$ cat src/rtl/ro_fifo_register_if.sv
// Processor read port and I/O push port of the buffered read-only register.
// master = processor + I/O logic side, slave = the register block.
interface ro_fifo_register_if #(
  parameter int DATA_WIDTH = 32
);
  logic                  Sys_RdEn;
  logic                  Sys_RegSelect;
  logic                  Sys_StatSelect;
  logic [DATA_WIDTH-1:0] Sys_RdData;
  logic [DATA_WIDTH-1:0] IO_WrData;
  logic                  IO_WrEn;
  logic                  IO_Busy;
  logic                  IO_Overflow;

  modport master (
    output Sys_RdEn, Sys_RegSelect, Sys_StatSelect, IO_WrData, IO_WrEn,
    input  Sys_RdData, IO_Busy, IO_Overflow
  );

  modport slave (
    input  Sys_RdEn, Sys_RegSelect, Sys_StatSelect, IO_WrData, IO_WrEn,
    output Sys_RdData, IO_Busy, IO_Overflow
  );
endinterface

$ cat src/rtl/ro_fifo_register.sv
// Read-only peripheral register backed by a FIFO: I/O logic pushes words,
// each processor data read pops one, a status read reports fill level and overflow.
module ro_fifo_register #(
  parameter int                    DATA_WIDTH  = 32,
  parameter int                    DEPTH       = 8,
  parameter bit                    OVERWRITE   = 1'b0,
  parameter logic [DATA_WIDTH-1:0] RESET_VALUE = '0
) (
  input logic                Clock,
  input logic                Reset,
  ro_fifo_register_if.slave  bus
);
  localparam int CNT_W = $clog2(DEPTH + 1);
  localparam int PTR_W = CNT_W - 1;
  localparam logic [CNT_W-1:0] CNT_FULL = CNT_W'(DEPTH);
  localparam logic [CNT_W-1:0] CNT_ONE  = CNT_W'(1);
  localparam logic [CNT_W-1:0] CNT_ZERO = CNT_W'(0);
  localparam logic [PTR_W-1:0] PTR_ONE  = PTR_W'(1);

  logic [DATA_WIDTH-1:0] mem_r [DEPTH];
  logic [PTR_W-1:0]      rd_ptr_r;
  logic [PTR_W-1:0]      wr_ptr_r;
  logic [CNT_W-1:0]      count_r;
  logic                  ovf_r;
  logic                  busy_r;
  logic [DATA_WIDTH-1:0] rd_data_r;

  logic                  data_rd_s;
  logic                  stat_rd_s;
  logic                  empty_s;
  logic                  full_s;
  logic                  pop_s;
  logic                  wr_s;
  logic                  inc_s;
  logic                  rd_adv_s;
  logic                  ovf_set_s;
  logic [CNT_W-1:0]      count_nxt_s;
  logic [DATA_WIDTH-1:0] rd_data_nxt_s;

  function automatic logic [DATA_WIDTH-1:0] status_word(
    input logic [CNT_W-1:0] cnt,
    input logic             empty,
    input logic             full,
    input logic             ovf
  );
    logic [DATA_WIDTH-1:0] w;
    w              = {DATA_WIDTH{1'b0}};
    w[CNT_W+7:8]   = cnt;
    w[2:0]         = {ovf, full, empty};
    return w;
  endfunction

  // Access decode and push/pop qualification; full/empty come from the count alone.
  always_comb begin
    data_rd_s = bus.Sys_RdEn & bus.Sys_RegSelect;
    stat_rd_s = bus.Sys_RdEn & bus.Sys_StatSelect & ~bus.Sys_RegSelect;
    empty_s   = (count_r == CNT_ZERO);
    full_s    = (count_r == CNT_FULL);
    pop_s     = data_rd_s & ~empty_s;
    // A pop on the same edge frees a slot, so a push into a full FIFO is then accepted.
    inc_s     = bus.IO_WrEn & (~full_s | pop_s);
    wr_s      = bus.IO_WrEn & (~full_s | pop_s | OVERWRITE);
    ovf_set_s = bus.IO_WrEn & full_s & ~pop_s;
    rd_adv_s  = pop_s | (ovf_set_s & OVERWRITE);
  end

  // Next count and next read-data value.
  always_comb begin
    count_nxt_s = count_r + (inc_s ? CNT_ONE : CNT_ZERO) - (pop_s ? CNT_ONE : CNT_ZERO);
    if (pop_s) begin
      rd_data_nxt_s = mem_r[rd_ptr_r];
    end else if (stat_rd_s) begin
      rd_data_nxt_s = status_word(count_r, empty_s, full_s, ovf_r);
    end else begin
      rd_data_nxt_s = rd_data_r;
    end
  end

  // Control state: pointers, count, sticky overflow, busy and read data.
  always_ff @(posedge Clock) begin
    if (Reset) begin
      rd_ptr_r  <= {PTR_W{1'b0}};
      wr_ptr_r  <= {PTR_W{1'b0}};
      count_r   <= CNT_ZERO;
      ovf_r     <= 1'b0;
      busy_r    <= 1'b0;
      rd_data_r <= RESET_VALUE;
    end else begin
      count_r   <= count_nxt_s;
      busy_r    <= (count_nxt_s == CNT_FULL);
      rd_data_r <= rd_data_nxt_s;
      if (wr_s) begin
        wr_ptr_r <= wr_ptr_r + PTR_ONE;
      end
      if (rd_adv_s) begin
        rd_ptr_r <= rd_ptr_r + PTR_ONE;
      end
      // A new overflow beats the clear from a same-edge status read.
      if (ovf_set_s) begin
        ovf_r <= 1'b1;
      end else if (stat_rd_s) begin
        ovf_r <= 1'b0;
      end
    end
  end

  // FIFO storage, deliberately left out of reset.
  always_ff @(posedge Clock) begin
    if (wr_s & ~Reset) begin
      mem_r[wr_ptr_r] <= bus.IO_WrData;
    end
  end

  assign bus.Sys_RdData  = rd_data_r;
  assign bus.IO_Busy     = busy_r;
  assign bus.IO_Overflow = ovf_r;
endmodule

$ cat src/flat_wrapper.sv
// flat-port wrapper written by rule: the top's interface ports become plain ports
module ro_fifo_register_flat 
#(
  parameter int                    DATA_WIDTH  = 32,
  parameter int                    DEPTH       = 8,
  parameter bit                    OVERWRITE   = 1'b0,
  parameter logic [DATA_WIDTH-1:0] RESET_VALUE = '0
)
  (Clock, Reset, bus_Sys_RdEn, bus_Sys_RegSelect, bus_Sys_StatSelect, bus_IO_WrData, bus_IO_WrEn, bus_Sys_RdData, bus_IO_Busy, bus_IO_Overflow);
  ro_fifo_register_if #(.DATA_WIDTH(DATA_WIDTH)) bus_i ();
  input logic Clock;
  input logic Reset;
  input wire logic [$bits(bus_i.Sys_RdEn)-1:0] bus_Sys_RdEn;
  input wire logic [$bits(bus_i.Sys_RegSelect)-1:0] bus_Sys_RegSelect;
  input wire logic [$bits(bus_i.Sys_StatSelect)-1:0] bus_Sys_StatSelect;
  input wire logic [$bits(bus_i.IO_WrData)-1:0] bus_IO_WrData;
  input wire logic [$bits(bus_i.IO_WrEn)-1:0] bus_IO_WrEn;
  output wire logic [$bits(bus_i.Sys_RdData)-1:0] bus_Sys_RdData;
  output wire logic [$bits(bus_i.IO_Busy)-1:0] bus_IO_Busy;
  output wire logic [$bits(bus_i.IO_Overflow)-1:0] bus_IO_Overflow;
  assign bus_i.Sys_RdEn = bus_Sys_RdEn;
  assign bus_i.Sys_RegSelect = bus_Sys_RegSelect;
  assign bus_i.Sys_StatSelect = bus_Sys_StatSelect;
  assign bus_i.IO_WrData = bus_IO_WrData;
  assign bus_i.IO_WrEn = bus_IO_WrEn;
  assign bus_Sys_RdData = bus_i.Sys_RdData;
  assign bus_IO_Busy = bus_i.IO_Busy;
  assign bus_IO_Overflow = bus_i.IO_Overflow;
  ro_fifo_register #(.DATA_WIDTH(DATA_WIDTH), .DEPTH(DEPTH), .OVERWRITE(OVERWRITE), .RESET_VALUE(RESET_VALUE)) u_core (.Clock(Clock), .Reset(Reset), .bus(bus_i));
endmodule
$ cat config.mk
export PLATFORM = asap7
export DESIGN_NAME = ro_fifo_register_flat
export DESIGN_NICKNAME = d
export VERILOG_FILES = /design/src/rtl/ro_fifo_register_if.sv /design/src/rtl/ro_fifo_register.sv /design/src/flat_wrapper.sv
export SDC_FILE = /design/constraint.sdc
export NUM_CORES = 1
export LEC_CHECK = 0
export BUFFER_PORTS_ARGS = -buffer_cell BUFx2_ASAP7_75t_R
export CAP_MARGIN = 10
export CORE_AREA = 1 1 21.2 21.4
export CORNER = TC
export CTS_BUF_LIST = BUFx8_ASAP7_75t_R
export DETAILED_ROUTE_END_ITERATION = 8
export DIE_AREA = 0 0 22.2 22.4
export PLACE_DENSITY_LB_ADDON = 0.3
export SYNTH_ARGS = -nofsm -noshare
export SYNTH_HDL_FRONTEND = slang
export SYNTH_SLANG_ARGS = --single-unit
$ cat constraint.sdc
# times in ps, capacitances in fF
create_clock -name Clock -period 522 [get_ports Clock]
set_clock_uncertainty 20 [all_clocks]
set_input_delay 52.2 -clock Clock [delete_from_list [all_inputs] [get_ports Clock]]
set_output_delay 52.2 -clock Clock [all_outputs]
set_load 0.5 [all_outputs]
* Yosys cells after proc, flatten, opt, wreduce, memory -nomap -nowiden
Memories as Yosys holds them, arrays and structs flattened. A register that Yosys moved wholly into a read port is not among the register bits.
Cells that the tools add are included.
** Word-level totals
- Input bits :: 38
- Word-level logic and storage cells :: 40
- Bits in registers :: 44
- Memories kept :: 1
- RAM bits :: 256
- Output and inout port bits :: 34
** Memory list
- u_core.mem_r :: words 8, width 32, rd ports 1, clocked after Yosys merged registers in 1, write ports 1, RTL line ro_fifo_register.sv:20 : logic [DATA_WIDTH-1:0] mem_r [DEPTH];
** Cells by class
- Reductions and logical operators :: 3
- Bitwise gates (word level) :: 14
- Add/subtract/negate cells :: 4
- Eq/ne operators :: 2
- Mux-type cells :: 10
** Operators with widths (count)
- 2-to-1 mux 32 bit :: 2
- AND 1 bit :: 8
- == test 4 bit, second input constant :: 2
- adder 3 x 1 -> 3 bit, second input constant :: 2
- 2-to-1 mux 1 bit :: 6
- 2-to-1 mux 3 bit :: 2
- NOT 1 bit :: 5
- adder 4 bit :: 1
- logical NOT 4 bit :: 1
- nonzero test 2 bit :: 2
- subtractor 4 bit :: 1
- OR 1 bit :: 1

* Depth between registers and ports, before layout
Gate-level depths: netlist of the first run.
- Word-level depth :: 9
- Depth in mapped cells :: 8
- Mapped depth without buffers :: 7

* Worst setup path before layout of the first run
OpenSTA, ideal clock, no wires.
- Path type :: reg-to-reg
- Start point :: reg u_core.count_r[2]
- End point :: reg u_core.busy_r, in the netlist u_core.bus.IO_Busy
- Library setup time :: 20.9 ps
- Required time :: 481.1 ps
- Stages on the path, launching flop included :: 8
- Setup slack :: 184.3 ps
- Period minus slack after synthesis :: 337.7 ps
- Arrival :: 296.8 ps
- Buffers on the path :: 0
- Path through :: DFFHQNx1 > AND3x1 > OR3x1 > AO21x1 > FAx1 > XNOR2x2 > XNOR2x2 > AND5x1
** Between the ends
- Cells in the longest elaborated chain, start to end :: 9
- Elaborated cells between the ends (all ways) :: 12
- Classes of those cells :: 2 x add/sub; 2 x eq/ne; 2 x mux; 5 x bitwise; 1 x reduce/logical
** Ends and longest elaborated chain
- from (decl) :: RTL line ro_fifo_register.sv:23 : logic [CNT_W-1:0] count_r;
- from (signal assigned) :: RTL line ro_fifo_register.sv:89 : count_r <= count_nxt_s;
- logical NOT 4 bit :: RTL line ro_fifo_register.sv:57 : empty_s = (count_r == CNT_ZERO);
- NOT 1 bit :: RTL line ro_fifo_register.sv:59 : pop_s = data_rd_s & ~empty_s;
- AND 1 bit :: RTL line ro_fifo_register.sv:59
- OR 1 bit :: RTL line ro_fifo_register.sv:61 : inc_s = bus.IO_WrEn & (~full_s | pop_s);
- AND 1 bit :: RTL line ro_fifo_register.sv:61
- 2-to-1 mux 1 bit :: RTL line ro_fifo_register.sv:69 : count_nxt_s = count_r + (inc_s ? CNT_ONE : CNT_ZERO) - (pop_s ? CNT_ONE : CNT_ZERO);
- adder 4 bit :: RTL line ro_fifo_register.sv:69
- subtractor 4 bit (*) :: RTL line ro_fifo_register.sv:69
- == test 4 bit (*) :: RTL line ro_fifo_register.sv:90 : busy_r <= (count_nxt_s == CNT_FULL);
- to (signal assigned) :: RTL line ro_fifo_register.sv:90
- to (decl) :: RTL line ro_fifo_register.sv:25 : logic busy_r;
Every way passes the cells marked *; elsewhere a longest branch is shown, timed or not.
A chain may end at the register's enable or synchronous reset.

* Worst setup path in the final report of the first run
- Start point :: reg u_core.count_r[3]
- End point :: mem u_core.mem_r[5][27]
** Between the ends
- Cells in the longest elaborated chain, start to end :: 8
- Elaborated cells between the ends (all ways) :: 10
- Classes of those cells :: 1 x eq/ne; 2 x mux; 6 x bitwise; 1 x reduce/logical
** Ends and longest elaborated chain
- logical NOT 4 bit :: RTL line ro_fifo_register.sv:57
- NOT 1 bit :: RTL line ro_fifo_register.sv:59
- AND 1 bit :: RTL line ro_fifo_register.sv:59
- OR 1 bit (*) :: RTL line ro_fifo_register.sv:62 : wr_s = bus.IO_WrEn & (~full_s | pop_s | OVERWRITE);
- AND 1 bit (*) :: RTL line ro_fifo_register.sv:62
- AND 1 bit (*) :: RTL line ro_fifo_register.sv:109 : if (wr_s & ~Reset) begin
- 2-to-1 mux 1 bit (*) :: RTL line ro_fifo_register.sv:109
- 2-to-1 mux 1 bit (not written as such) (*) :: RTL line ro_fifo_register.sv:110 : mem_r[wr_ptr_r] <= bus.IO_WrData;
- to (decl) :: RTL line ro_fifo_register.sv:20
Marks and branches as above.

==> results of run 1 <==
## worst min-delay path, stage by stage
cell and delay, ps:
BUFx2 13, BUFx2 21, AOI21x1 9, OA31x2 23
## metrics by stage
stage	setup WS [ps]	total power [uW]	cells	cell area [sq um]
6_report	132	2480	1819	216
5_1_grt	121	2560	1819	216
4_1_cts	135	2480	1818	216
3_5_place_dp	114	1930	1674	201
3_3_place_gp	120	1920	1674	201
2_1_floorplan	184	1860	1543	200
## layer usage
layer	vias to the layer above	routed length, um	track usage
M7	-	0	0
M6	0	0	0
M5	0	94	0.0189
M4	94	322	0.0219
M3	620	1820	0.186
M2	7134	1640	0.235
M1	5303	-	-
## registers in the layout, summed over array words and instances, names as in the netlist, named ones only
name                    flops
u_core.bus.IO_Busy          1
u_core.bus.IO_Overflow      1
u_core.bus.Sys_RdData      32
u_core.count_r              4
u_core.mem_r              256
u_core.rd_ptr_r             3
u_core.wr_ptr_r             3
## worst paths after layout
kind | end | slack [ps] | from
worst min register to register | u_core.mem_r[6][2] | 34 | u_core.mem_r[6][2]
worst min-delay path | u_core.bus.Sys_RdData[1] | 4 | Reset
worst max-delay path | u_core.mem_r[5][27] | 132 | u_core.count_r[3]
worst max register to register | u_core.mem_r[5][27] | 132 | u_core.count_r[3]
## cell families after synthesis
family | after synthesis | share of synthesized area
and+or+nand+nor | 530 | 0.234
xor gates and xnor gates | 8 | 0.00640
adders and majority gates | 1 | 0.00102
DFF | 303 | 0.441
AOI/OAI and AO/OA | 431 | 0.224
buffers and inverters | 270 | 0.0934
## layout by cell type (no fill, tap or decap), types with 2 or more instances in the layout
master    instances
AO33x2           10
BUFx3            13
NOR2x1          163
AND2x2           36
BUFx8            48
BUFx2           152
AOI221x1          4
OA21x2          102
OR3x1            56
NAND2x1         252
AND3x1            7
OA211x2         110
AO32x1           25
DFFHQNx1        301
INVx1           171
OR5x1             3
XOR2x2            2
BUFx6f            8
OR4x1             2
XNOR2x2           6
AND4x1            4
AOI21x1           6
OA31x2            2
OAI21x1           7
AO21x1          164
## what timing repair did
action / in CTS / in global routing
hold buffers: 80 / 1
endpoints found under the hold margin: 262 / 3
resized for setup: 0 / 0
endpoints found under the setup margin: 0 / 0
## where the power goes
part	internal [uW]	total (uW)	switching, uW
Sequential	1040	1200	156
Clock	316	558	243
Combinational	448	722	274
Total	1800	2480	673
## final cells by class
cell class,instances,area [sq um],area share
repair buffers,175,14.0,0.0649
clock buffers,48,8.40,0.0389
clock inverters,16,0.744,0.00344
flip-flops and latches,303,88.4,0.409
well taps,150,4.37,0.0202
multi-input cells,970,93.3,0.432
inverters,157,6.87,0.0318
==> flow_summary.toml, run 1 <==
[sta]
holdWs_ps = 4.45
tightest_slew_ps = 163
setup_viol = 0
max_freq_mhz = 2560
min_period_over_period = 0.747
slew_headroom = 0.489
rsz0062_at_grt = "false"
hold_viol = 0
tns_ps = 0
report.final.slew_viol_count = 0
period_needed_ps = 390

[die]
core_sq_um = 408
core.rowCount = 75
die-area_sq_um = 497
ioPinCount = 72
dieWidth_um = 22.2
initial_core_util = 0.491
die_h_um = 22.4

[cells_and_area]
drive_gt1_frac = 0.300
antenna_cells = 0
final_util = 0.530
n_fill_cell = 2117
num-nets-final = 1683
syn_to_final_growth_pct = 7.85

[min_path]
worst_hold_path_type = "in -> reg"
worstHoldPathCells = 4

[critical_path]
crit_family = "simple AND/OR/NAND/NOR gates"
crit_arrival_ps = 438
cp_max_fo = 34
worstPathRequired_ps = 570
critPathCaptureType = "flop"
cp_num_buf_inv = 1
crit_type = "reg -> reg"
crit_slowest_cell = "OR5x1"
cp-start-kind = "flop"
path_depth = 6
ff2ff_path_depth = 6
slowest_delay_ps = 93
path_cells = "AOI21x1, AND2x4, OR5x1, BUFx6f, NAND2x1, OA21x2"

[logic_synthesis]
synth_nets = 1582
synthTopCellsByCount = "303 x DFFHQNx1, 252 x NAND2x1, 164 x AO21x1"
yosys.cell_count.top_type = "DFFHQNx1"
synthFlopType = "DFFHQNx1"
syn_area_sq_um = 200
ys.warnings.count = 1
synth_cell_types = 35
synthArstFlopShare = 0
synth_top_area_frac = 0.441
ys_top_cells_by_area = "DFFHQNx1 44%, NAND2x1 11%, AO21x1 7.2%"
yosys.area.top_type = "DFFHQNx1"
seq_area_frac_synth = 0.441
synth-seq-cells = 303
netlist_instances = 1543
syn_avg_cell_area_sq_um = 0.130

[pwr]
powerDensity_mw_per_mm2 = 11500
peakVddDrop_mv = 2.85
p_leak_uw = 0.187

[clock_tree]
clk_latency_ps = 83
cts-root-buf = "BUFx8"
numCtsBuffers = 37
clock_path_buffers = 3
postCtsSetupRepairBufs = 0
h-tree-depth = 2
cts_num_sinks = 303
cts_tree = "done"
clkTransAtPathRegs_ps = 14

[drt]
route.vias.total = 13200
wl_per_cell_um = 2.13
drtIter0Drc = 316
drc = 0
routed_wl_mm = 3.87
routed_via_density = 7.23
firstDrtPassIters = 4
postRouteAntennaNets = 0

[global_route]
track_usage = 0.0945
overflow = 0
first_global_vias = 11900
grt_max_degree = 97
grt_pass1_wl_mm = 6.10

[run]
maxCapViolCount = 0

[placed_design]
io_buffers = 71
dp_hpwl_mm = 2.17
gp_congestion = 0.536

[run_status]
outcome = "finished, final reports clean"
No activity file was read; power rests on OpenSTA's default activity.
==> run 2: changes to the inputs <==
==> constraint.sdc (replaced) <==
# times in ps, capacitances in fF
create_clock -name Clock -period 370 [get_ports Clock]
set_clock_uncertainty 20 [all_clocks]
set_input_delay 37 -clock Clock [delete_from_list [all_inputs] [get_ports Clock]]
set_output_delay 37 -clock Clock [all_outputs]
set_load 0.5 [all_outputs]
==> flow_summary.toml, run 2 (synthesis gave the netlist of run 1 again) <==
[run_status]
outcome = "finished, final reports clean"

[critical_path]
crit_arrival_ps = 408
path_cells = "BUFx3, AND3x2, NAND2x1, AND4x1, BUFx10, NOR2x1, AO21x1, BUFx2"
cp_num_buf_inv = 3
cp_max_fo = 56
path_depth = 8
cp-start-kind = "flop"
rrSetupSlack_ps = 20
regToRegStartpoint = "u_core.count_r[2]"
crit_slowest_cell = "DFFHQNx1"
crit_type = "reg -> reg"
ff2ff_path_depth = 8
critical_path.startpoint = "u_core.count_r[2]"
worstPathRequired_ps = 428
crit_family = "simple AND/OR/NAND/NOR gates"
timing.rr.end = "u_core.mem_r[4][6]"
critPathCaptureType = "flop"
slowest_delay_ps = 53
crit_end = "u_core.mem_r[4][6]"

[global_route]
overflow = 0
grt_max_degree = 65
grt_pass1_wl_mm = 6.08
track_usage = 0.0932
first_global_vias = 12400

[cells_and_area]
layout_commonest_cell = "DFFHQNx1"
n_fill_cell = 2127
postLayoutCellArea_sq_um = 221
multi_input_area_sq_um = 93.3
area.sequential_sq_um = 88.4
layout_common_cells = "301 x DFFHQNx1, 252 x NAND2x1, 194 x BUFx2"
largest_register_ff_count = 256
regMostFlops = "u_core.mem_r"
instances_no_fill = 1880
drive_gt1_frac = 0.324
num-nets-final = 1743
syn_to_final_growth_pct = 10.3
antenna_cells = 0

[sta]
holdWs_ps = 2.32
setup_viol = 0
hold_viol = 0
tightest_slew_ps = 130
tns_ps = 0
slew_headroom = 0.594
period_needed_ps = 350
min_period_over_period = 0.946
max_freq_mhz = 2860
rsz0062_at_grt = "false"
report.final.slew_viol_count = 0

[drt]
postRouteAntennaNets = 0
drtIter0Drc = 317
routed_wl_mm = 3.80
route.vias.total = 13400
wl_per_cell_um = 2.02
routed_via_density = 7.13
firstDrtPassIters = 4
drc = 0

[clock_tree]
postCtsSetupRepairBufs = 0
clock_path_buffers = 3
clk_latency_ps = 84
cts_tree = "done"
cts_num_sinks = 303
h-tree-depth = 2
numCtsBuffers = 38
cts-root-buf = "BUFx8"
clkTransAtPathRegs_ps = 15

[die]
dieWidth_um = 22.2
die-area_sq_um = 497
die_h_um = 22.4
ioPinCount = 72
core_sq_um = 408
core.rowCount = 75
initial_core_util = 0.491

[pwr]
p_leak_uw = 0.194
internal_power_uw = 2550
power_frac_seq = 0.476
switchingPower_uw = 968
powerDensity_mw_per_mm2 = 15900
peakVddDrop_mv = 3.95
p_clk_frac = 0.220
power_frac_comb = 0.303
swShare = 0.275

[placed_design]
dp.cells = 1691
dpl_cell_area_sq_um = 203
io_buffers = 71
dp_hpwl_mm = 2.25
gp_congestion = 0.530

[run]
maxCapViolCount = 0

[min_path]
worst_hold_path_type = "in -> reg"
## run 2: cell count changes in the layout (fill, tap and decap cells not counted), sizes merged
cell and change:
BUF +56, CKINVDC +1, INV +4
## run 2: how the worst min path moves through the flow
stage / slack [ps] / cells past startpoint / from / endpoint
3_3_place_gp: 33 / 1 / u_core.mem_r[6][8] / u_core.mem_r[6][8]
3_5_place_dp: 34 / 1 / u_core.mem_r[6][8] / u_core.mem_r[6][8]
4_1_cts: 0.02 / 4 / bus_IO_WrData[11] / u_core.mem_r[1][11]
2_1_floorplan: 25 / 1 / bus_IO_WrData[10] / u_core.mem_r[0][10]
5_1_grt: 0.5 / 4 / bus_IO_WrData[24] / u_core.mem_r[6][24]
6_report: 2 / 4 / bus_IO_WrData[25] / u_core.mem_r[4][25]
## run 2: stage by stage
step	setup slack (ps)	utilization	power, uW
after CTS	30.6	0.541	3530
final	19.9	0.542	3520
after global routing	11.4	0.542	3630
after global placement	32.8	0.497	2720
after detailed placement	31.2	0.497	2730
after floorplan	32.3	-	2620
## run 2: per-layer routing
| metal | wire length [um] | global-route usage | part of all wire | vias up |
|---|---|---|---|---|
| M3 | 1770 | 0.181 | 0.47 | 586 |
| M4 | 318 | 0.0214 | 0.084 | 99 |
| M6 | 0 | 0 | 0 | 2 |
| M5 | 101 | 0.0233 | 0.027 | 2 |
| M7 | 2 | 0 | 0.00053 | - |
| M2 | 1610 | 0.230 | 0.42 | 7288 |
| M1 | - | - | - | 5425 |
## run 2: power by group through the flow
| stage | Sequential (uW) | Combinational (uW) | Clock, uW |
|---|---|---|---|
| global placement | 1710 | 1020 | 0 |
| global route | 1690 | 1130 | 817 |
| detailed placement | 1710 | 1030 | 0 |
| finish | 1670 | 1070 | 775 |
| floorplan | 1690 | 927 | 0 |
| CTS | 1680 | 1070 | 783 |
## run 2: layout make-up
type / count / area share
clock buffers: 45 / 0.0356
clock inverters: 21 / 0.00607
inverters: 157 / 0.0311
multi-input cells: 970 / 0.422
flip-flops and latches: 303 / 0.400
well taps: 150 / 0.0198
repair buffers: 234 / 0.0853
## run 2: timing repair
item                                   in CTS  in global routing
gates resized for setup                     0                  0
setup endpoints to repair                   0                  0
hold buffers                              117                  6
endpoints found under the hold margin     265                  6
## run 2: worst min-delay path, delay by kind of cell
kind / cells / cell delay [ps]
AOI/OAI and AO/OA: 1 / 24
buffers and inverters: 3 / 58
